This run uses the IHP SG13G2 PDK with a modified .lib file. The gates' delay, capacitance and power values were changed, so the results differ from those of the original IHP SG13G2. The other PDK files (.lef, .gds, wire RC) are unchanged.

<file path="src/rtl/footsies_video_pkg.sv">
// Shared video definitions for the Footsies VGA pipeline:
// RGB332 colour constants, sky-state encoding and coordinate width.
`timescale 1ns/1ps
package footsies_video_pkg;

    localparam int COORD_W = 10;

    localparam logic [7:0] RGB_SKY_DAY   = 8'hB0;
    localparam logic [7:0] RGB_SKY_DUSK  = 8'hA0;
    localparam logic [7:0] RGB_SKY_NIGHT = 8'h02;
    localparam logic [7:0] RGB_GROUND    = 8'h00;
    localparam logic [7:0] RGB_SUN       = 8'hE0;
    localparam logic [7:0] RGB_BLANK     = 8'h00;

    typedef enum logic [1:0] {
        SKY_DAY   = 2'd0,
        SKY_DUSK  = 2'd1,
        SKY_NIGHT = 2'd2
    } sky_state_t;

endpackage

</file>
<file path="src/rtl/bg_scene_sequencer.sv">
// Frame-rate scene sequencer: sky state (DAY/DUSK/NIGHT), sun position,
// frame divider, night counter and, when SCREEN_SHAKE_EN is defined,
// the screen-shake counter. Everything advances only on frame_tick.
`timescale 1ns/1ps
module bg_scene_sequencer
    import footsies_video_pkg::*;
#(
    parameter int H_ACTIVE        = 640,
    parameter int SUN_SIZE        = 40,
    parameter int SUN_X_START     = 500,
    parameter int SUN_STEP_FRAMES = 8,
    parameter int DUSK_X          = 200,
    parameter int NIGHT_FRAMES    = 64,
    parameter int SHAKE_FRAMES    = 12
) (
    input  logic               clk,
    input  logic               reset,
    input  logic               frame_tick,
    input  logic               freeze,
    input  logic               hit_pulse,
    output sky_state_t         state,
    output logic [COORD_W-1:0] sun_x,
    output logic               shake_odd
);

    localparam int FD_W = (SUN_STEP_FRAMES > 1) ? $clog2(SUN_STEP_FRAMES) : 1;
    localparam int NC_W = (NIGHT_FRAMES > 1) ? $clog2(NIGHT_FRAMES) : 1;
    localparam logic [FD_W-1:0]    FD_LAST = FD_W'(SUN_STEP_FRAMES - 1);
    localparam logic [NC_W-1:0]    NC_LAST = NC_W'(NIGHT_FRAMES - 1);
    localparam logic [COORD_W-1:0] DUSK_LIM = COORD_W'(DUSK_X);
    localparam logic [COORD_W-1:0] SUN_RESTART = COORD_W'(H_ACTIVE - SUN_SIZE);

    sky_state_t         state_nxt;
    logic [COORD_W-1:0] sun_x_nxt;
    logic [COORD_W-1:0] sun_dec;
    logic [FD_W-1:0]    frame_div, frame_div_nxt;
    logic [NC_W-1:0]    night_cnt, night_cnt_nxt;
    logic               advance;
    logic               step;

    // Scene state register
    always_ff @(posedge clk or posedge reset) begin
        if (reset) begin
            state     <= SKY_DAY;
            sun_x     <= COORD_W'(SUN_X_START);
            frame_div <= '0;
            night_cnt <= '0;
        end else begin
            state     <= state_nxt;
            sun_x     <= sun_x_nxt;
            frame_div <= frame_div_nxt;
            night_cnt <= night_cnt_nxt;
        end
    end

    // Next-state logic: the sun walks left one pixel per step, dusk starts
    // once it crosses DUSK_X, night follows the step after it reaches x=0
    always_comb begin
        state_nxt     = state;
        sun_x_nxt     = sun_x;
        frame_div_nxt = frame_div;
        night_cnt_nxt = night_cnt;
        advance       = frame_tick && !freeze;
        step          = (frame_div == FD_LAST);
        sun_dec       = sun_x - COORD_W'(1);
        if (advance) begin
            case (state)
                SKY_DAY: begin
                    frame_div_nxt = step ? '0 : frame_div + FD_W'(1);
                    if (step) begin
                        sun_x_nxt = sun_dec;
                        if (sun_dec < DUSK_LIM) state_nxt = SKY_DUSK;
                    end
                end
                SKY_DUSK: begin
                    frame_div_nxt = step ? '0 : frame_div + FD_W'(1);
                    if (step) begin
                        if (sun_x == '0) begin
                            state_nxt     = SKY_NIGHT;
                            night_cnt_nxt = '0;
                        end else begin
                            sun_x_nxt = sun_dec;
                        end
                    end
                end
                SKY_NIGHT: begin
                    if (night_cnt == NC_LAST) begin
                        state_nxt     = SKY_DAY;
                        sun_x_nxt     = SUN_RESTART;
                        frame_div_nxt = '0;
                    end else begin
                        night_cnt_nxt = night_cnt + NC_W'(1);
                    end
                end
                default: state_nxt = SKY_DAY;
            endcase
        end
    end

`ifdef SCREEN_SHAKE_EN
    localparam int SC_W = $clog2(SHAKE_FRAMES + 1);
    logic [SC_W-1:0] shake_cnt;

    // Shake counter: a hit reloads it, each frame counts it down, pause ignored
    always_ff @(posedge clk or posedge reset) begin
        if (reset) begin
            shake_cnt <= '0;
        end else if (hit_pulse) begin
            shake_cnt <= SC_W'(SHAKE_FRAMES);
        end else if (frame_tick && shake_cnt != '0) begin
            shake_cnt <= shake_cnt - SC_W'(1);
        end
    end

    assign shake_odd = shake_cnt[0];
`else
    logic unused_hit;
    assign unused_hit = hit_pulse;
    assign shake_odd  = 1'b0;
`endif

endmodule

</file>
<file path="src/rtl/background_renderer_anim.sv">
// Animated background layer: registered per-pixel compositor
// (ground > sun > sky) driven by bg_scene_sequencer.
// Optional feature macro: SCREEN_SHAKE_EN (ground lift on landed hits).
`timescale 1ns/1ps
module background_renderer_anim
    import footsies_video_pkg::*;
#(
    parameter int         H_ACTIVE        = 640,
    parameter int         GROUND_Y        = 400,
    parameter int         SUN_SIZE        = 40,
    parameter int         SUN_Y           = 60,
    parameter int         SUN_X_START     = 500,
    parameter int         SUN_STEP_FRAMES = 8,
    parameter int         DUSK_X          = 200,
    parameter int         NIGHT_FRAMES    = 64,
    parameter logic [7:0] SKY_DAY_C       = RGB_SKY_DAY,
    parameter logic [7:0] SKY_DUSK_C      = RGB_SKY_DUSK,
    parameter logic [7:0] SKY_NIGHT_C     = RGB_SKY_NIGHT,
    parameter logic [7:0] GROUND_C        = RGB_GROUND,
    parameter logic [7:0] SUN_C           = RGB_SUN,
    parameter int         SHAKE_FRAMES    = 12,
    parameter int         SHAKE_AMP       = 4
) (
    input  logic               clk,
    input  logic               reset,
    input  logic               frame_tick,
    input  logic               freeze,
    input  logic               hit_pulse,
    input  logic               video_on,
    input  logic [COORD_W-1:0] pixel_x,
    input  logic [COORD_W-1:0] pixel_y,
    output logic [7:0]         bg_color,
    output logic               bg_valid
);

    sky_state_t         state;
    logic [COORD_W-1:0] sun_x;
    logic               shake_odd;
    logic [COORD_W-1:0] ground_y;
    logic [COORD_W:0]   px_w, py_w, sx_w;
    logic               in_ground, in_sun;
    logic [7:0]         sky_c;
    logic [7:0]         color_p0;

    bg_scene_sequencer #(
        .H_ACTIVE        (H_ACTIVE),
        .SUN_SIZE        (SUN_SIZE),
        .SUN_X_START     (SUN_X_START),
        .SUN_STEP_FRAMES (SUN_STEP_FRAMES),
        .DUSK_X          (DUSK_X),
        .NIGHT_FRAMES    (NIGHT_FRAMES),
        .SHAKE_FRAMES    (SHAKE_FRAMES)
    ) u_seq (
        .clk        (clk),
        .reset      (reset),
        .frame_tick (frame_tick),
        .freeze     (freeze),
        .hit_pulse  (hit_pulse),
        .state      (state),
        .sun_x      (sun_x),
        .shake_odd  (shake_odd)
    );

    // Pixel classification and colour selection; sums kept 11-bit so the
    // sun box never wraps near the right edge
    always_comb begin
        ground_y  = shake_odd ? COORD_W'(GROUND_Y - SHAKE_AMP) : COORD_W'(GROUND_Y);
        px_w      = {1'b0, pixel_x};
        py_w      = {1'b0, pixel_y};
        sx_w      = {1'b0, sun_x};
        in_ground = (pixel_y >= ground_y);
        in_sun    = (state != SKY_NIGHT)
                    && (sx_w < px_w) && (px_w < sx_w + (COORD_W+1)'(SUN_SIZE))
                    && ((COORD_W+1)'(SUN_Y) < py_w)
                    && (py_w < (COORD_W+1)'(SUN_Y + SUN_SIZE));
        case (state)
            SKY_DUSK:  sky_c = SKY_DUSK_C;
            SKY_NIGHT: sky_c = SKY_NIGHT_C;
            default:   sky_c = SKY_DAY_C;
        endcase
        if (!video_on)      color_p0 = RGB_BLANK;
        else if (in_ground) color_p0 = GROUND_C;
        else if (in_sun)    color_p0 = SUN_C;
        else                color_p0 = sky_c;
    end

    // Output register: one cycle of latency from pixel coordinates to colour
    always_ff @(posedge clk or posedge reset) begin
        if (reset) begin
            bg_color <= RGB_BLANK;
            bg_valid <= 1'b0;
        end else begin
            bg_color <= color_p0;
            bg_valid <= video_on;
        end
    end

endmodule
</file>
<file path="config.mk">
export PLATFORM = ihp-sg13g2
export DESIGN_NAME = background_renderer_anim
export DESIGN_NICKNAME = d
export VERILOG_FILES = /design/src/rtl/footsies_video_pkg.sv /design/src/rtl/bg_scene_sequencer.sv /design/src/rtl/background_renderer_anim.sv
export SDC_FILE = /design/constraint.sdc
export NUM_CORES = 1
export LEC_CHECK = 0
export BUFFER_PORTS_ARGS = -buffer_cell sg13g2_buf_1
export CAP_MARGIN = 15
export CELL_PAD_IN_SITES_DETAIL_PLACEMENT = 0
export CELL_PAD_IN_SITES_GLOBAL_PLACEMENT = 1
export CORE_UTILIZATION = 25
export DETAILED_ROUTE_END_ITERATION = 10
export LIB_FILES = /design/modified/sg13g2_stdcell_typ_1p20V_25C.lib
export PLACE_DENSITY = 0.51
export SYNTH_ARGS = -nofsm -noshare
export SYNTH_HDL_FRONTEND = slang
export SYNTH_SLANG_ARGS = --single-unit
export TNS_END_PERCENT = 100
</file>
<file path="constraint.sdc">
create_clock -name clk -period 2.15 [get_ports clk]
set_input_delay 0.43 -clock clk [delete_from_list [all_inputs] [get_ports clk]]
set_output_delay 0.43 -clock clk [all_outputs]
set_load 0.02 [all_outputs]
</file>
<file path="ihp-sg13g2_excerpts/config.mk">
# Excerpt of ihp-sg13g2/config.mk
# The design's config.mk overrides what is set with ?=.
export DONT_USE_CELLS += \
sg13g2_lgcp_1 \
sg13g2_sighold \
sg13g2_slgcp_1 \
sg13g2_dfrbp_2
export CORE_MARGIN ?= 17.5
export PLACE_DENSITY ?= 0.65
export MIN_ROUTING_LAYER    ?= Metal2
export MAX_ROUTING_LAYER    ?= Metal5
</file>
<file path="ihp-sg13g2_excerpts/tech.lef">
# Excerpt of ihp-sg13g2/lef/sg13g2_tech.lef
LAYER Metal2
  TYPE ROUTING ;
  DIRECTION VERTICAL ;
  PITCH 0.48 ;
  WIDTH 0.20 ;
END Metal2
LAYER Metal3
  TYPE ROUTING ;
  DIRECTION HORIZONTAL ;
  PITCH 0.42 ;
  WIDTH 0.20 ;
END Metal3
LAYER Metal4
  TYPE ROUTING ;
  DIRECTION VERTICAL ;
  PITCH 0.48 ;
  WIDTH 0.20 ;
END Metal4
LAYER Metal5
  TYPE ROUTING ;
  DIRECTION HORIZONTAL ;
  PITCH 0.42 ;
  WIDTH 0.20 ;
END Metal5
# Excerpt of ihp-sg13g2/lef/sg13g2_stdcell.lef
SITE CoreSite
  CLASS CORE ;
  SIZE 0.48 BY 3.78 ;
END CoreSite
</file>
<file path="ihp-sg13g2_excerpts/setRC.tcl">
# Excerpt of ihp-sg13g2/setRC.tcl
# kohm/um and pF/um, for estimates until the routed wires are extracted.
set_layer_rc -layer Metal2 -resistance 2.53519E-03 -capacitance 1.69121E-04
set_layer_rc -layer Metal3 -resistance 1.54329E-03 -capacitance 1.82832E-04
set_layer_rc -layer Metal4 -resistance 6.31424E-04 -capacitance 1.66454E-04
set_layer_rc -layer Metal5 -resistance 6.84051E-04 -capacitance 8.57431E-05
set_wire_rc -signal -resistance 2.07259E-03 -capacitance 1.73072E-04
set_wire_rc -clock -resistance 2.48603E-03 -capacitance 1.44812E-04
</file>
<file path="ihp-sg13g2_excerpts/modified/cells.lib">
/* Modified .lib (not the original IHP SG13G2 values) */
/* Excerpt of the modified library that the flow read. Cells: for some kinds of gate, the type with
   the most total area after synthesis of the first run. Some cells of the worst setup path after
   layout of the first run are included. Delay tables are given for some arcs of that path, cut to
   the rows and columns near its slews and loads. Where several tables fit an arc's edges, the
   slowest sets its delay; tables that set no delay on this path are left out. The other tables are
   samples, cut to their first index points. Other cells, attributes and tables are omitted. */
/* /design/modified/sg13g2_stdcell_typ_1p20V_25C.lib (modified) */
library (sg13g2_stdcell_typ_1p20V_25C) {
  delay_model : table_lookup;
  capacitive_load_unit (1,pf);
  leakage_power_unit : "1pW";
  time_unit : "1ns";
  voltage_unit : "1V";
  nom_voltage : 1.2;
  power_lut_template (POWER_7x7ds1) {
    variable_1 : input_transition_time;
    variable_2 : total_output_net_capacitance;
  }
  lu_table_template (TIMING_DELAY_7x7ds1) {
    variable_1 : input_net_transition;
    variable_2 : total_output_net_capacitance;
  }
  power_lut_template (passive_POWER_7x1ds1) {
    variable_1 : input_transition_time;
  }
  cell (sg13g2_a21oi_1) {
    area : 9.072;
    cell_leakage_power : 171.716;
    pin (Y) {
      direction : "output";
      function : "!((A1*A2)+B1)";
      max_capacitance : 0.3;
    }
    pin (A1) {
      direction : "input";
      capacitance : 0.00319476;
    }
    pin (A2) {
      direction : "input";
      capacitance : 0.00323246;
    }
    pin (B1) {
      direction : "input";
      capacitance : 0.00305099;
    }
  }
  cell (sg13g2_a221oi_1) {
    area : 14.5152;
    pin (Y) {
      direction : "output";
      function : "!((A1*A2)+(B1*B2)+C1)";
      max_capacitance : 0.3;
      timing () {
        related_pin : "A2";
        timing_sense : negative_unate;
        timing_type : combinational;
        when : "(A1 * B1 * !B2 * !C1)";
        cell_rise (TIMING_DELAY_7x7ds1) {
          index_1 ("0.0186, 0.0966");
          index_2 ("0.001, 0.0234");
          values ( \
            "0.126924, 0.340559", \
            "0.15931, 0.374289" \
          );
        }
      }
    }
    pin (A1) {
      direction : "input";
      capacitance : 0.00314454;
    }
    pin (A2) {
      direction : "input";
      capacitance : 0.00318262;
    }
    pin (B1) {
      direction : "input";
      capacitance : 0.0031;
    }
    pin (B2) {
      direction : "input";
      capacitance : 0.00320183;
    }
    pin (C1) {
      direction : "input";
      capacitance : 0.00302725;
    }
  }
  cell (sg13g2_a22oi_1) {
    area : 10.8486;
    pin (Y) {
      direction : "output";
      function : "!((A1*A2)+(B1*B2))";
      max_capacitance : 0.3;
      timing () {
        related_pin : "B1";
        timing_sense : negative_unate;
        timing_type : combinational;
        when : "(A1 * !A2)";
        cell_fall (TIMING_DELAY_7x7ds1) {
          index_1 ("0.0186, 0.0966, 0.174");
          index_2 ("0.001, 0.0234");
          values ( \
            "0.0420398, 0.1418", \
            "0.0696291, 0.181659", \
            "0.0864021, 0.215451" \
          );
        }
      }
    }
    pin (A1) {
      direction : "input";
      capacitance : 0.00328983;
    }
    pin (A2) {
      direction : "input";
      capacitance : 0.00328143;
    }
    pin (B1) {
      direction : "input";
      capacitance : 0.00322014;
    }
    pin (B2) {
      direction : "input";
      capacitance : 0.00319631;
    }
  }
  cell (sg13g2_and2_1) {
    area : 9.072;
    cell_leakage_power : 144.491;
    pin (X) {
      direction : "output";
      function : "(A*B)";
      max_capacitance : 0.3;
      timing () {
        related_pin : "A";
        timing_sense : positive_unate;
        timing_type : combinational;
        cell_rise (TIMING_DELAY_7x7ds1) {
          index_1 ("0.0186, 0.0966, 0.174");
          index_2 ("0.001, 0.0234, 0.039");
          values ( \
            "0.0716013, 0.145889, 0.193088", \
            "0.106366, 0.181705, 0.228822", \
            "0.12918, 0.205411, 0.252772" \
          );
        }
      }
    }
    pin (A) {
      direction : "input";
      capacitance : 0.00266969;
    }
    pin (B) {
      direction : "input";
      capacitance : 0.00266293;
    }
  }
  cell (sg13g2_buf_1) {
    area : 7.2576;
    pin (X) {
      direction : "output";
      function : "A";
      max_capacitance : 0.3;
      timing () {
        related_pin : "A";
        timing_sense : positive_unate;
        timing_type : combinational;
        cell_rise (TIMING_DELAY_7x7ds1) {
          index_1 ("0.0186, 0.0966");
          index_2 ("0.0234, 0.039");
          values ( \
            "0.0830268, 0.114402", \
            "0.107444, 0.13887" \
          );
        }
      }
    }
    pin (A) {
      direction : "input";
      capacitance : 0.00269343;
    }
  }
  cell (sg13g2_buf_16) {
    area : 45.36;
    cell_leakage_power : 2285.89;
    pin (X) {
      direction : "output";
      function : "A";
      max_capacitance : 4.8;
    }
    pin (A) {
      direction : "input";
      capacitance : 0.0202894;
    }
  }
  cell (sg13g2_dfrbpq_1) {
    area : 48.9888;
    cell_leakage_power : 490.095;
    pin (Q) {
      direction : "output";
      function : "IQ";
      max_capacitance : 0.3;
      timing () {
        related_pin : "CLK";
        timing_sense : non_unate;
        timing_type : rising_edge;
        cell_rise (TIMING_DELAY_7x7ds1) {
          index_1 ("0.0186, 0.0966, 0.174");
          index_2 ("0.001, 0.0234");
          values ( \
            "0.107855, 0.152874", \
            "0.133779, 0.179194", \
            "0.151491, 0.196822" \
          );
        }
      }
    }
    pin (CLK) {
      direction : "input";
      capacitance : 0.00371137;
      internal_power () {
        rise_power (passive_POWER_7x1ds1) {
          index_1 ("0.0186, 0.0966, 0.174");
          values ( \
            "0.00751182, 0.00724914, 0.00726709" \
          );
        }
      }
    }
    pin (D) {
      direction : "input";
      capacitance : 0.00190229;
    }
    pin (RESET_B) {
      direction : "input";
      capacitance : 0.00681612;
    }
    ff (IQ,IQN) {
      clear : "RESET_B'";
      clocked_on : "CLK";
      next_state : "D";
    }
  }
  cell (sg13g2_inv_1) {
    area : 5.4432;
    cell_leakage_power : 108.996;
    pin (Y) {
      direction : "output";
      function : "!(A)";
      max_capacitance : 0.3;
      timing () {
        related_pin : "A";
        timing_sense : negative_unate;
        timing_type : combinational;
        cell_rise (TIMING_DELAY_7x7ds1) {
          index_1 ("0.0186, 0.0966");
          index_2 ("0.001, 0.0234");
          values ( \
            "0.0168631, 0.0696155", \
            "0.0326634, 0.104451" \
          );
        }
      }
    }
    pin (A) {
      direction : "input";
      capacitance : 0.0029248;
    }
  }
  cell (sg13g2_mux2_1) {
    area : 18.144;
    cell_leakage_power : 337.484;
    pin (X) {
      direction : "output";
      function : "(!S*A0)+(S*A1)";
      max_capacitance : 0.3;
      timing () {
        related_pin : "A0";
        timing_sense : positive_unate;
        timing_type : combinational;
        cell_rise (TIMING_DELAY_7x7ds1) {
          index_1 ("0.0186, 0.0966");
          index_2 ("0.001, 0.0234, 0.039");
          values ( \
            "0.0614324, 0.116346, 0.150862", \
            "0.0890472, 0.144219, 0.178811" \
          );
        }
      }
    }
    pin (A0) {
      direction : "input";
      capacitance : 0.00291958;
    }
    pin (A1) {
      direction : "input";
      capacitance : 0.00302884;
    }
    pin (S) {
      direction : "input";
      capacitance : 0.00530283;
    }
  }
  cell (sg13g2_nand2_1) {
    area : 7.2576;
    cell_leakage_power : 97.4947;
    pin (Y) {
      direction : "output";
      function : "!(A*B)";
      max_capacitance : 0.3;
      internal_power () {
        related_pin : "B";
        rise_power (POWER_7x7ds1) {
          index_1 ("0.0186, 0.0966, 0.174");
          index_2 ("0.001, 0.0234");
          values ( \
            "0.00120843, 0.00129983", \
            "0.00111393, 0.0012155", \
            "0.001186, 0.0011773" \
          );
        }
      }
    }
    pin (A) {
      direction : "input";
      capacitance : 0.00378057;
    }
    pin (B) {
      direction : "input";
      capacitance : 0.00390134;
    }
  }
  cell (sg13g2_nand3b_1) {
    area : 12.7008;
    pin (Y) {
      direction : "output";
      function : "!(!A_N*B*C)";
      max_capacitance : 0.3;
      timing () {
        related_pin : "A_N";
        timing_sense : positive_unate;
        timing_type : combinational;
        cell_rise (TIMING_DELAY_7x7ds1) {
          index_1 ("0.0966, 0.174, 0.3294");
          index_2 ("0.001, 0.0234");
          values ( \
            "0.0627264, 0.109036", \
            "0.0778039, 0.124427", \
            "0.0992623, 0.147001" \
          );
        }
      }
    }
    pin (A_N) {
      direction : "input";
      capacitance : 0.00291155;
    }
    pin (B) {
      direction : "input";
      capacitance : 0.00389475;
    }
    pin (C) {
      direction : "input";
      capacitance : 0.00391669;
    }
  }
  cell (sg13g2_nor2_1) {
    area : 7.2576;
    cell_leakage_power : 115.264;
    pin (Y) {
      direction : "output";
      function : "!(A+B)";
      max_capacitance : 0.3;
      internal_power () {
        related_pin : "B";
        rise_power (POWER_7x7ds1) {
          index_1 ("0.0186, 0.0966, 0.174");
          index_2 ("0.001, 0.0234");
          values ( \
            "0.0013741, 0.00163111", \
            "0.00132278, 0.0014753", \
            "0.00141757, 0.00146169" \
          );
        }
      }
    }
    pin (A) {
      direction : "input";
      capacitance : 0.00352719;
    }
    pin (B) {
      direction : "input";
      capacitance : 0.00338611;
    }
  }
  cell (sg13g2_nor4_2) {
    area : 21.7728;
    pin (Y) {
      direction : "output";
      function : "!(A+B+C+D)";
      max_capacitance : 0.6;
      timing () {
        related_pin : "C";
        timing_sense : negative_unate;
        timing_type : combinational;
        cell_rise (TIMING_DELAY_7x7ds1) {
          index_1 ("0.0966, 0.174");
          index_2 ("0.001, 0.0468");
          values ( \
            "0.107103, 0.365145", \
            "0.121904, 0.387733" \
          );
        }
      }
    }
    pin (A) {
      direction : "input";
      capacitance : 0.0066803;
    }
    pin (B) {
      direction : "input";
      capacitance : 0.00663191;
    }
    pin (C) {
      direction : "input";
      capacitance : 0.00657959;
    }
    pin (D) {
      direction : "input";
      capacitance : 0.00641941;
    }
  }
  cell (sg13g2_o21ai_1) {
    area : 9.072;
    cell_leakage_power : 112.71;
    pin (Y) {
      direction : "output";
      function : "!((A1+A2)*B1)";
      max_capacitance : 0.3;
      timing () {
        related_pin : "A1";
        timing_sense : negative_unate;
        timing_type : combinational;
        cell_rise (TIMING_DELAY_7x7ds1) {
          index_1 ("0.0186, 0.0966");
          index_2 ("0.001, 0.0234, 0.039");
          values ( \
            "0.051468, 0.172193, 0.254858", \
            "0.0734182, 0.197145, 0.280027" \
          );
        }
      }
    }
    pin (A1) {
      direction : "input";
      capacitance : 0.00455159;
    }
    pin (A2) {
      direction : "input";
      capacitance : 0.00450981;
    }
    pin (B1) {
      direction : "input";
      capacitance : 0.004333;
    }
  }
  cell (sg13g2_or4_1) {
    area : 14.5152;
    cell_leakage_power : 217.191;
    pin (X) {
      direction : "output";
      function : "(A+B+C+D)";
      max_capacitance : 0.3;
      timing () {
        related_pin : "A";
        timing_sense : positive_unate;
        timing_type : combinational;
        cell_rise (TIMING_DELAY_7x7ds1) {
          index_1 ("0.0186, 0.0966");
          index_2 ("0.001, 0.0234, 0.039");
          values ( \
            "0.041881, 0.0850584, 0.112453", \
            "0.0685906, 0.111673, 0.139077" \
          );
        }
      }
    }
    pin (A) {
      direction : "input";
      capacitance : 0.00266549;
    }
    pin (B) {
      direction : "input";
      capacitance : 0.00257206;
    }
    pin (C) {
      direction : "input";
      capacitance : 0.00253832;
    }
    pin (D) {
      direction : "input";
      capacitance : 0.00245376;
    }
  }
  cell (sg13g2_tielo) {
    area : 7.2576;
    cell_leakage_power : 64.2113;
    pin (L_LO) {
      direction : "output";
      function : "0";
    }
  }
  cell (sg13g2_xnor2_1) {
    area : 14.5152;
    cell_leakage_power : 169.447;
    pin (Y) {
      direction : "output";
      function : "!(A^B)";
      max_capacitance : 0.3;
      timing () {
        related_pin : "A";
        timing_sense : non_unate;
        timing_type : combinational;
        cell_rise (TIMING_DELAY_7x7ds1) {
          index_1 ("0.0186, 0.0966, 0.174");
          index_2 ("0.001, 0.0234, 0.039");
          values ( \
            "0.0456927, 0.156589, 0.232131", \
            "0.0688278, 0.18361, 0.259458", \
            "0.0831996, 0.206948, 0.283452" \
          );
        }
      }
    }
    pin (A) {
      direction : "input";
      capacitance : 0.0081516;
    }
    pin (B) {
      direction : "input";
      capacitance : 0.00737805;
    }
  }
}
</file>
The following results are with the modified .lib, not the original.
Yosys cells after proc, flatten, opt, wreduce, memory -nomap -nowiden
Index checks and enable logic that the tools add are counted.
Operators by class
  add/sub/neg operators: 4
  multiply operators: 0
  divide/modulo/power cells: 0
  $lt $le $gt $ge: 6
  equal/unequal tests: 12
  shift-type cells: 0
  mux-type cells: 22
  bitwise logic cells: 0
  reduce and logical (&&, ||, !) cells: 16
Operators by type and width (number)
  two-way mux 10 bit: 4
  one-hot mux 10 bit (3 select lines): 1
  two-way mux 8 bit: 3
  two-way mux 6 bit: 3
  one-hot mux 8 bit (2 select lines): 1
  one-hot mux 6 bit (2 select lines): 1
  AND reduction 6 bit: 2
  adder 10 x 6 -> 11 bit (second input constant): 1
  < comparator 10 x 11 -> 1 bit: 1
  >= comparator 10 x 9 -> 1 bit (second input constant): 1
  zero test 10 bit: 1
  < comparator 10 bit: 1
  < comparator 10 x 7 -> 1 bit (second input constant): 1
  < comparator 10 x 8 -> 1 bit (second input constant): 1
  < comparator 6 x 10 -> 1 bit (first input constant): 1
  two-way mux 2 bit: 5
  inequality test 2 x 1 -> 1 bit (second input constant): 5
  subtractor 10 x 1 -> 10 bit (second input constant): 1
  adder 6 x 1 -> 6 bit (second input constant): 1
  equality test 6 bit (second input constant): 1
  two-way mux 3 bit: 2
  inequality test 2 bit (second input constant): 3
  one-hot mux 2 bit (3 select lines): 1
  one-hot mux 3 bit (2 select lines): 1
  other kinds (12): 17
Word-level totals
  bits in registers: 30
  latch bits: 0
  memory bits (writable): 0
  ROM bits: 0
  input bits: 26
  output and inout port bits: 9
  logic and storage cells: 66
  memories: 0

Longest topological paths before layout
Gate-level depths: netlist of the first run.
  depth in word-level cells: 8
  mapped depth: 9
  mapped depth without buffers: 7

Hierarchy
Synthesis of the first run repeated with hierarchy kept, for this count alone.
Unflattened totals
  cells, all modules: 272
  area total of the unflattened synthesis: 3576.0 um2
Modules (own cells, without submodules)
  bg_scene_sequencer: times used 1, cells an instance 156, area an instance 2267.9 um2, seq. area each 1028.8 um2
  background_renderer_anim: times used 1, cells an instance 116, area an instance 1308.1 um2, seq. area each 244.9 um2

Worst setup path before layout of the first run
No wires, ideal clock.
  path kind: input to register
  start point: input pixel_x[5]
  end point: register bg_color[4]
  library setup time: 0.093 ns
  data arrival time: 1.168 ns
  data required time: 2.057 ns
  setup slack: 0.889 ns
  stages on the path: 7
  path buffers: 0
  cell sequence: nand2_1 -> a221oi_1 -> a221oi_1 -> a221oi_1 -> nand3b_1 -> a22oi_1 -> nor4_2
On the way
  longest elaborated chain between the ends: 8
  elaborated cells on any way between the ends: 9
  those cells by class: order compare: 2; mux: 3; reduce/logical: 4
RTL lines
  from (decl): RTL line background_renderer_anim.sv:30  | input logic [COORD_W-1:0] pixel_x,
  < comparator 10 bit: RTL line background_renderer_anim.sv:73  | && (sx_w < px_w) && (px_w < sx_w + (COORD_W+1)'(SUN_SIZE))
  logical AND 1 bit: RTL line background_renderer_anim.sv:73
  logical AND 1 bit (*): RTL line background_renderer_anim.sv:73
  logical AND 1 bit (*): RTL line background_renderer_anim.sv:74  | && ((COORD_W+1)'(SUN_Y) < py_w)
  logical AND 1 bit (*): RTL line background_renderer_anim.sv:75  | && (py_w < (COORD_W+1)'(SUN_Y + SUN_SIZE));
  two-way mux 8 bit (*): RTL line background_renderer_anim.sv:83  | else if (in_sun) color_p0 = SUN_C;
  two-way mux 8 bit (*): RTL line background_renderer_anim.sv:82  | else if (in_ground) color_p0 = GROUND_C;
  two-way mux 8 bit (*): RTL line background_renderer_anim.sv:81  | if (!video_on) color_p0 = RGB_BLANK;
  named net color_p0[4]: RTL line background_renderer_anim.sv:43  | logic [7:0] color_p0;
  to (signal assigned): RTL line background_renderer_anim.sv:93  | bg_color <= color_p0;
  to (decl): RTL line background_renderer_anim.sv:32  | output logic [7:0] bg_color,
The timed path passes the listed nets; every way through them passes the cells marked *.
A chain may end at the register's enable or synchronous reset.

Final worst setup path of the first run
Same ends and word-level chain as after synthesis.

The excerpt's cells in the synthesized netlist of the first run
Instances and area
  dfrbpq_1: number 26, area 1273.7 um2
  nor2_1: number 28, area 203.2 um2
  nand2_1: number 23, area 166.9 um2
  a21oi_1: number 18, area 163.3 um2
  o21ai_1: number 17, area 154.2 um2
  a221oi_1: number 8, area 116.1 um2
  a22oi_1: number 8, area 86.8 um2
  inv_1: number 14, area 76.2 um2
  mux2_1: number 4, area 72.6 um2
  or4_1: number 5, area 72.6 um2
  buf_16: number 1, area 45.4 um2
  buf_1: number 6, area 43.5 um2
  nor4_2: number 2, area 43.5 um2
  and2_1: number 4, area 36.3 um2
  xnor2_1: number 2, area 29.0 um2
  nand3b_1: number 1, area 12.7 um2
  tielo: number 1, area 7.3 um2
  types not in the excerpt (18): number 88, area 901.8 um2
  total: number 256, area 3505.1 um2

Cell delays on the worst setup path of the routed design of the first run
Extracted parasitics: loads include the wires, and delays are computed at the effective capacitance, not at the whole load.
Start of the path
  path kind: input to register
  input arrival: 0.4300 ns
Arc by arc
  buf_1: timing arc A to X, edges rise to rise, input wire delay 0.0000 ns, input transition 0.0001 ns, fanout 5, load capacitance 0.0251 pF, arc delay 0.0805 ns, output arrival 0.5106 ns
  nand2_1: timing arc B to Y, edges rise to fall, input wire delay 0.0001 ns, input transition 0.0779 ns, fanout 3, load capacitance 0.0149 pF, arc delay 0.0833 ns, output arrival 0.5940 ns
  a221oi_1: timing arc B1 to Y, edges fall to rise, input wire delay 0.0002 ns, input transition 0.0767 ns, fanout 1, load capacitance 0.0052 pF, arc delay 0.1638 ns, output arrival 0.7579 ns
  a221oi_1: timing arc A2 to Y, edges rise to fall, input wire delay 0.0001 ns, input transition 0.1408 ns, fanout 1, load capacitance 0.0041 pF, arc delay 0.1254 ns, output arrival 0.8834 ns
  a221oi_1: timing arc A2 to Y, edges fall to rise, input wire delay 0.0000 ns, input transition 0.0896 ns, fanout 1, load capacitance 0.0062 pF, arc delay 0.2062 ns, output arrival 1.0896 ns
  nand3b_1: timing arc A_N to Y, edges rise to rise, input wire delay 0.0001 ns, input transition 0.1536 ns, fanout 1, load capacitance 0.0042 pF, arc delay 0.0804 ns, output arrival 1.1701 ns
  a22oi_1: timing arc B1 to Y, edges rise to fall, input wire delay 0.0000 ns, input transition 0.0406 ns, fanout 2, load capacitance 0.0176 pF, arc delay 0.1259 ns, output arrival 1.2961 ns
  nor4_2: timing arc C to Y, edges fall to rise, input wire delay 0.0005 ns, input transition 0.1456 ns, fanout 1, load capacitance 0.0047 pF, arc delay 0.1377 ns, output arrival 1.4343 ns
At the end point
  data arrival time: 1.4344 ns
  data required time: 2.1981 ns
  setup slack: 0.7637 ns

The following results are with the modified .lib, not the original.
==> metrics, run 1 <==
Post-Route WL 7000 um; synth top area cells dfrbpq_1 36%, nor2_1 5.8%, nand2_1 4.8%; Final period util 64.5%; Antenna Cells 0; slowest cell on the critical path a221oi_1; Max Buffers Root-to-Sink 2; initial antenna violation count 0; setup ws final 764 ps; Nets 319; Final Slew Violations 0; Layout area overhead 7.51%; die area 23500 um2; post-synth top area share 36.3%; setup slack, reg-to-reg 820 ps; Cells after DPL 286; fillers 948; Rows 30; routability cong. 0.467; FF-to-FF Start u_seq.sun_x[3]$_DFFE_PP0P_; setup repair bufs after CTS 0; synth warn 1; min Tclk post-route 1390 ps; register area between 1000 and 1500 um2; Crit. End Element flip-flop; DR pass1 iterations 6; Startpoint Class primary input; Die X between 150 and 200 um; total CTS buffers 5; final hold vios 0; Hold Path End u_seq.frame_div[2]$_DFFE_PP0P_; top_reg_cell synth dfrbpq_1; cells on worst reg2reg path 8; outcome complete, no violations; unrepaired setup endpoints after global routing false; antenna-violating nets left 0; Worst Clk Skew 4.91 ps; Worst EP arrival between 1000 and 1500 ps; # clock sinks 26; Max Freq approximately 700 MHz; initial core utilization a little over a quarter; first-pass GRT wire length 11400 um; crit-path max cell delay around 210 ps; Cell variety after synth 35; Setup CP Type in2reg; pre-CTS WS 585 ps; vias in the first global route 1864; DP Area 3670 um2; Pwr Density 389 nW/um2; final setup TNS 0 ps; Max IR drop VDD 2.72 mV; Synth top cells by count 28 x nor2_1, 26 x dfrbpq_1, 23 x nand2_1; synthesized cell area 3510 um2; Design Area, Final roughly 3800 um2; Top Ports 35; H-Tree Depth 2; GRT overflow 0; Iter 0 DRT Violations 104; cts-stage hold buffer count 0; CTS root buffer buf_4; share of cells above drive strength 1 6.83%; Skew-Pair Late Insertion Delay 150 ps; leakage 0.682 uW; hold path startpoint u_seq.frame_div[2]$_DFFE_PP0P_; Max-cap violations 0; via/cell ratio ~6.4; post-CTS sizing 0; leading area contributor after synthesis dfrbpq_1; Mean Syn Cell Area 13.7 um2; Seq cells post-synth 26; Hold Path Cell Cnt 2; wire per inst 23.9 um; GR Util All Layers 4.11%; # DRC 0; area occupied by multi-input gates 2000 um2; HPWL Detailed 5530 um; CTS tree built; Slew @ Worst Pin 338 ps; fin cells 293; Tap Cells 0; Max-slew headroom 86.5%; sequential-to-total area share from yosys stat 36.3%; CP max FO 5; Cells after Synth around 260; Core Area 13400 um2; PortBufs 30; crit path from pixel_x[5]; Die H 153 um; max-fanout violation count 0; pin count of the biggest net entering global routing 9; via count 1888; most frequent cell after synthesis nor2_1; most frequent cell on the critical path a221oi_1; crit-path cells buf_1 -> nand2_1 -> a221oi_1 -> a221oi_1 -> a221oi_1 -> nand3b_1 -> a22oi_1 -> nor4_2; Reg clk slew, reported paths 40 ps; CP required 2200 ps; endpoints failing setup 0; Critical R2R Capture bg_color[4]$_DFF_PP0_; Hold Path Class reg2reg
[how the worst max path moves through the flow]
stage                                 end  cells past startpoint
finish              bg_color[4]$_DFF_PP0_                      8
detailed placement  bg_color[4]$_DFF_PP0_                      8
global placement    bg_color[4]$_DFF_PP0_                      8
CTS                 bg_color[4]$_DFF_PP0_                      8
floorplan           bg_color[4]$_DFF_PP0_                      7
global route        bg_color[4]$_DFF_PP0_                      8
[layout by cell type, fill, tap and decap left out]
cell type / netlist / routed
a21o_1: 8 / 8
a21o_2: 1 / 1
a21oi_1: 18 / 18
a21oi_2: 3 / 3
a221oi_1: 8 / 8
a22oi_1: 8 / 8
and2_1: 4 / 4
buf_1: 6 / 39
buf_2: 3 / 1
buf_4: 2 / 7
dfrbpq_1: 26 / 26
inv_1: 14 / 14
inv_2: 1 / 1
mux2_1: 4 / 4
nand2_1: 23 / 23
nand2b_1: 10 / 10
nand2b_2: 1 / 1
nand3_1: 12 / 12
nand3b_1: 1 / 1
nand4_1: 4 / 4
nor2_1: 28 / 28
nor2_2: 1 / 1
nor2b_1: 11 / 11
nor2b_2: 1 / 1
nor3_1: 16 / 16
nor3_2: 2 / 2
nor4_1: 4 / 4
nor4_2: 2 / 2
o21ai_1: 17 / 17
or2_1: 7 / 7
or3_1: 1 / 1
or4_1: 5 / 5
tielo: 1 / 3
xnor2_1: 2 / 2
[worst max-delay path, delay by kind of cell]
family | cells | cell delay (ps)
AOI/OAI and AO/OA | 4 | 630
and+or+nand+nor | 3 | 300
buffers and inverters | 1 | 80
[logic make-up (layout without fill, tap and decap cells)]
| kind of cell | after synthesis | in the layout | synth area share (%) |
|---|---|---|---|
| AO/OA/AOI/OAI | 63 | 63 | 19.4 |
| XOR/XNOR | 2 | 2 | 0.828 |
| buffers and inverters | 27 | 62 | 6.52 |
| flip-flops | 26 | 26 | 36.3 |
| multiplexers | 4 | 4 | 2.07 |
| other | 1 | 3 | 0.207 |
| AND/OR/NAND/NOR | 133 | 133 | 34.6 |
[per-layer routing]
metal   routed length, um  share of wire, %  GRT usage, %  up-vias
Metal1                  -                 -             -      994
Metal2               3600                51          10.1      862
Metal3               3290                47          6.72       32
Metal4                107               1.5             0        0
Metal5                  0                 0             0        -
[power by group]
part / total [uW] / switching [uW] / internal, uW
combinational: 513 / 339 / 174
clock: 256 / 134 / 122
sequential: 696 / 123 / 573
total: 1460 / 596 / 868
[area by class of cell]
class,instances,area share [%]
repair buffers,40,7.75
flip-flops and latches,26,33.8
inverters,15,2.21
multi-input cells,202,53.0
clock buffers,7,2.70
tie cells,3,0.578
[metrics by stage]
stage	total power, uW	hold slack [ps]	util, %
global placement	1220	218	27.4
floorplan	1120	203	-
CTS	1470	229	28.1
detailed placement	1210	219	27.4
global route	1580	242	28.1
finish	1460	225	28.1
[flip-flops by register name (all words and copies together) (netlist names)]
name             flops
u_seq.state          2
u_seq.frame_div      3
u_seq.night_cnt      6
bg_valid             1
u_seq.sun_x         10
bg_color             4
Power figures use the tool's default switching activity.
==> inputs of run 2 (changes only) <==
--- a/config.mk
+++ b/config.mk
@@ -5,6 +5,7 @@
 export SDC_FILE = /design/constraint.sdc
 export NUM_CORES = 1
 export LEC_CHECK = 0
+export ABC_AREA = 1
 export BUFFER_PORTS_ARGS = -buffer_cell sg13g2_buf_1
 export CAP_MARGIN = 15
 export CELL_PAD_IN_SITES_DETAIL_PLACEMENT = 0
@@ -12,7 +13,7 @@
 export CORE_UTILIZATION = 25
 export DETAILED_ROUTE_END_ITERATION = 10
 export LIB_FILES = /design/modified/sg13g2_stdcell_typ_1p20V_25C.lib
-export PLACE_DENSITY = 0.51
+export PLACE_DENSITY = 0.53
 export SYNTH_ARGS = -nofsm -noshare
 export SYNTH_HDL_FRONTEND = slang
 export SYNTH_SLANG_ARGS = --single-unit
==> constraint.sdc (replaced) <==
create_clock -name clk -period 1.4 [get_ports clk]
set_input_delay 0.28 -clock clk [delete_from_list [all_inputs] [get_ports clk]]
set_output_delay 0.28 -clock clk [all_outputs]
set_load 0.02 [all_outputs]
The following results are with the modified .lib, not the original.
==> run 2 against run 1 <==
Effect of this change: hold slack worse by 19 ps; flip-flop and latch count unchanged; die area shrank 0.72%; critical path type is now reg2reg; largest cell class unchanged.
==> metrics, run 2 <==
min Tclk post-route between 1000 and 1500 ps; GR Util All Layers 3.83%; Cell variety after synth 27; DR WL Metal4 0 um; Max Freq a little over 800 MHz; share of cells above drive strength 1 6.67%; Crit. End Element flip-flop; CP max FO 8; synth top area cells dfrbpq_1 37%, nand2_1 25%, inv_1 7.8%; sequential-to-total area share from yosys stat 36.7%; fin util about 29%; Cells after DPL 338; Seq cells post-synth 26; synthesized cell area 3470 um2; post-synth top area share 36.7%; Die X 153 um; Slew @ Worst Pin 215 ps; Startpoint Class flip-flop; Max IR drop VDD 14.2 mV; Layout area overhead 10.0%; Die H 153 um; Largest Register u_seq.sun_x; antenna-violating nets left 0; pre-CTS WS 184 ps; Metal3 routed WL 3050 um; wire per inst 18.4 um; pin count of the biggest net entering global routing 9; CTS root buffer buf_4; unrepaired setup endpoints after global routing false; Core Area 13300 um2; commonest non-fill, non-tap cell in the layout nand2_1; PortBufs 30; top_reg_cell synth dfrbpq_1; fin cells 345; CP required around 1500 ps; HPWL Detailed 5200 um; via count 1784; Max-cap violations 0; # clock sinks 26; leading area contributor after synthesis dfrbpq_1; Skew-Pair Late Insertion Delay 140 ps; vias in the first global route 1842; Max Buffers Root-to-Sink 2; Final Slew Violations 0; post-CTS sizing 0; synth warn 1; initial antenna violation count 0; setup ws final roughly 190 ps; H-Tree Depth 2; total CTS buffers 5; Final period util just under 90%; Max-slew headroom 91.4%; cts-stage hold buffer count 0; Mean Syn Cell Area 11.5 um2; DR pass1 iterations 4; first-pass GRT wire length about 10000 um; Worst Clk Skew 2.40 ps; final hold vios 0; Tap Cells 0; Post-Route WL 6360 um; Antenna Cells 0; Cells after Synth 303; WL Metal2 3300 um; Nets 371; setup repair bufs after CTS 0; routability cong. 0.529; Iter 0 DRT Violations between 60 and 70; via/cell ratio 5.17; GRT overflow 0; commonest non-fill, non-tap cells in the layout 119 x nand2_1, 50 x inv_1, 39 x buf_1; die area around 23000 um2; Synth top cells by count 119 x nand2_1, 50 x inv_1, 26 x dfrbpq_1; Total Power 2220 uW; Rows 30; Setup CP Type reg2reg; initial core utilization roughly a quarter; outcome complete, no violations; max-fanout violation count 0; Pwr Density a little under 600 nW/um2; max reg flops 10; Reg clk slew, reported paths 40 ps; most frequent cell after synthesis nand2_1; setup slack, reg-to-reg 190 ps; endpoints failing setup 0; leakage roughly 0.67 uW; Top Ports 35; Worst EP arrival 1280 ps; Hold Path Class reg2reg; CTS tree built; largest registers u_seq.sun_x x10, u_seq.night_cnt x6, bg_color x4; # DRC 0; final setup TNS 0 ps
run 2: cell types whose count changed after synthesis, moves of 5 or more:
cell      delta
inv_1       +36
a21oi_1     -15
nor3_1      -13
a221oi_1     -7
a22oi_1      -8
or4_1        -5
nand2_1     +96
nor2_1      -23
or2_1        -5
nor2b_1      -6
nand3_1     +10
nand2_2      +5
run 2: stage by stage:
step / hold slack, ps / instance area, um2
5_1_grt: 197 / 3820
6_report: 206 / 3820
3_5_place_dp: 201 / 3720
3_3_place_gp: 199 / 3720
2_1_floorplan: 190 / 3490
4_1_cts: 203 / 3820
run 2: kinds of logic (layout without fill, tap and decap cells):
kind of cell           Yosys count  count (layout)  share of synthesized area (%)
AND/OR/NAND/NOR                187             187                           43.9
buffers and inverters           58              98                           10.0
AO/OA/AOI/OAI                   28              28                           7.89
flip-flops                      26              26                           36.7
XOR/XNOR                         3               3                           1.25
other                            1               3                          0.209
run 2: worst paths after layout:
kind / endpoint / startpoint / cells after the start
hold / removal: u_seq.night_cnt[3]$_DFFE_PP0P_ / u_seq.night_cnt[3]$_DFFE_PP0P_ / 2
setup / recovery: u_seq.sun_x[1]$_DFFE_PP0P_ / u_seq.night_cnt[1]$_DFFE_PP0P_ / 12
min in group asynchronous: bg_color[1]$_DFF_PP0_ / reset / 2
setup reg to reg: u_seq.sun_x[1]$_DFFE_PP0P_ / u_seq.night_cnt[1]$_DFFE_PP0P_ / 12
hold reg to reg: u_seq.night_cnt[3]$_DFFE_PP0P_ / u_seq.night_cnt[3]$_DFFE_PP0P_ / 2
max in group asynchronous: u_seq.sun_x[1]$_DFFE_PP0P_ / reset / 3
run 2: layer usage:
metal / global-route usage (%) / share of wire, % / vias up
Metal1: - / - / 1029
Metal2: 9.10 / 52 / 755
Metal3: 6.50 / 48 / 0
Metal4: 0 / 0 / 0
Metal5: 0 / 0 / -
run 2: report_power, final:
group | switching (uW) | internal, uW
combinational | 592 | 254
sequential | 137 | 846
clock | 203 | 187
total | 932 | 1290
run 2: worst max-delay path, cell delays in order (launching register included):
cell and delay [ps]:
dfrbpq_1 160, nand3_1 120, nor2_2 90, nand2_2 50
o21ai_1 140, nand2_2 60, inv_2 30, o21ai_1 70
nor2b_2 100, nand2_2 90, buf_1 140, nand2_1 40
nand2_1 30
run 2: cell type report:
class	instances	area [um2]
fillers	956	9510
multi-input cells	218	1840
flip-flops and latches	26	1270
inverters	52	298
repair buffers	39	283
clock buffers	7	102
tie cells	3	21.8
==> inputs of run 3 (changes only) <==
--- a/config.mk
+++ b/config.mk
@@ -5,7 +5,7 @@
 export SDC_FILE = /design/constraint.sdc
 export NUM_CORES = 1
 export LEC_CHECK = 0
-export ABC_AREA = 1
+export ABC_AREA = 0
 export BUFFER_PORTS_ARGS = -buffer_cell sg13g2_buf_1
 export CAP_MARGIN = 15
 export CELL_PAD_IN_SITES_DETAIL_PLACEMENT = 0
@@ -13,7 +13,7 @@
 export CORE_UTILIZATION = 25
 export DETAILED_ROUTE_END_ITERATION = 10
 export LIB_FILES = /design/modified/sg13g2_stdcell_typ_1p20V_25C.lib
-export PLACE_DENSITY = 0.53
+export PLACE_DENSITY = 0.51
 export SYNTH_ARGS = -nofsm -noshare
 export SYNTH_HDL_FRONTEND = slang
 export SYNTH_SLANG_ARGS = --single-unit
The following results are with the modified .lib, not the original.
==> run 3 against run 2 <==
Effect of this change: via count up 7.8%; non-clock buffer count up 17; cell count down 10%; power up 2.7%; first-iteration DRC count up 36%; flip-flop and latch count unchanged; critical endpoint is now bg_color[4]$_DFF_PP0_; largest cell class unchanged.
==> metrics, run 3 (same netlist as run 1, synthesis figures left out) <==
outcome complete, no violations; Setup CP Type reg2reg; setup repair bufs after CTS 0; cts-stage hold buffer count 0; fin cells 309; # DRC 0; max reg flops 10; initial antenna violation count 0; Worst EP arrival 1290 ps; Slew @ Worst Pin between 300 and 400 ps; CTS tree built; initial core utilization around a quarter; final setup TNS 0 ps; pin count of the biggest net entering global routing 9; commonest non-fill, non-tap cells in the layout 56 x buf_1, 28 x nor2_1, 26 x dfrbpq_1; fin util between 20 and 30%; fillers 944; Largest Register u_seq.sun_x; via/cell ratio 6.23; Max-slew headroom 87.5%; Core Area 13400 um2; Skew-Pair Late Insertion Delay around 140 ps; Tap Cells 0; Max-cap violations 0; endpoints failing setup 0; slowest cell on the critical path a21o_2; Max Freq ~800 MHz; crit-path max cell delay 200 ps; Layout area overhead 10.8%; Antenna Cells 0; # clock sinks 26; unrepaired setup endpoints after global routing false; area occupied by multi-input gates 2000 um2; first-pass GRT wire length 12000 um; register area 1270 um2; Top Ports 35; CP max FO 6; via count approximately 1900; post-CTS sizing 0; total CTS buffers 5; routability cong. 0.477; hold slack 215 ps; Final period util 89.1%; Nets roughly 340; commonest non-fill, non-tap cell in the layout buf_1; PortBufs 30; Final Slew Violations 0; die area 23500 um2; Post-Route WL 7220 um; CTS root buffer buf_4; Startpoint Class flip-flop; most frequent cell on the critical path a221oi_1; final hold vios 0; wire per inst about 23 um; vias in the first global route 2005; Rows 30; GRT overflow 0; crit-path cells nand2b_2 -> a21o_2 -> nor3_2 -> a221oi_1 -> a221oi_1 -> a22oi_1 -> nor4_2; Cells after DPL 302; GR Util All Layers 4.34%; Total Power 2280 uW; Max IR drop VDD 9.36 mV; Iter 0 DRT Violations between 80 and 90; Die X 153 um; Pwr Density about 590 nW/um2; Die H approximately 150 um; share of cells above drive strength 1 6.15%; DR pass1 iterations 4; HPWL Detailed 5880 um; largest registers u_seq.sun_x x10, u_seq.night_cnt x6, bg_color x4; antenna-violating nets left 0; min Tclk post-route 1250 ps; leakage about 0.68 uW; CP required 1450 ps; max-fanout violation count 0; Reg clk slew, reported paths 40 ps; Crit. End Element flip-flop; Hold Path Class in2reg; Max Buffers Root-to-Sink 2; H-Tree Depth 2; Worst Clk Skew 4.19 ps
run 3: changes by cell type in the layout (fill, tap and decap cells not counted), sizes merged, moves of 6 or more:
cell and delta:
a21oi +18, a221oi +7, a22oi +8, buf +17, inv -37, nand2 -101, nand3 -10, nor2 +19
nor2b +6, nor3 +15
run 3: path summary, 6_finish.rpt:
kind | from | to | slack [ps] | cells past startpoint
min in group asynchronous | reset | u_seq.sun_x[1]$_DFFE_PP0P_ | 430 | 2
max in group asynchronous | reset | u_seq.night_cnt[2]$_DFFE_PP0P_ | 740 | 3
max reg2reg | u_seq.sun_x[4]$_DFFE_PP1P_ | bg_color[4]$_DFF_PP0_ | 150 | 7
max | u_seq.sun_x[4]$_DFFE_PP1P_ | bg_color[4]$_DFF_PP0_ | 150 | 7
min | video_on | bg_valid$_DFF_PP0_ | 210 | 1
min reg2reg | u_seq.frame_div[2]$_DFFE_PP0P_ | u_seq.frame_div[2]$_DFFE_PP0P_ | 230 | 2
run 3: final cells by class:
type / count / share of cell area [%]
clock buffers: 7 / 2.62
flip-flops and latches: 26 / 32.8
repair buffers: 56 / 10.5
tie cells: 3 / 0.561
inverters: 15 / 2.15
multi-input cells: 202 / 51.4
run 3: worst max-delay path: cells and delay by family, from the launching register on:
| kind | cells | cell delay [ps] |
|---|---|---|
| AOI/OAI and AO/OA | 4 | 650 |
| and+or+nand+nor | 3 | 330 |
| DFF | 1 | 160 |
run 3: metal layers:
layer | track usage, % | vias up | wire, um
Metal5 | 0 | - | 5
Metal4 | 0 | 2 | 38
Metal1 | - | 1032 | -
Metal2 | 10.5 | 873 | 3720
Metal3 | 7.20 | 17 | 3460
run 3: power breakdown:
part | switching [uW] | internal [uW]
Sequential | 163 | 880
Combinational | 562 | 293
Clock | 193 | 186
run 3: per-stage QoR:
step | worst slack, ps | instance area (um2)
after global routing | 57.1 | 3880
after CTS | 150 | 3880
after global placement | 61.1 | 3780
after floorplan | 289 | 3520
after detailed placement | 54.3 | 3780
final | 153 | 3880
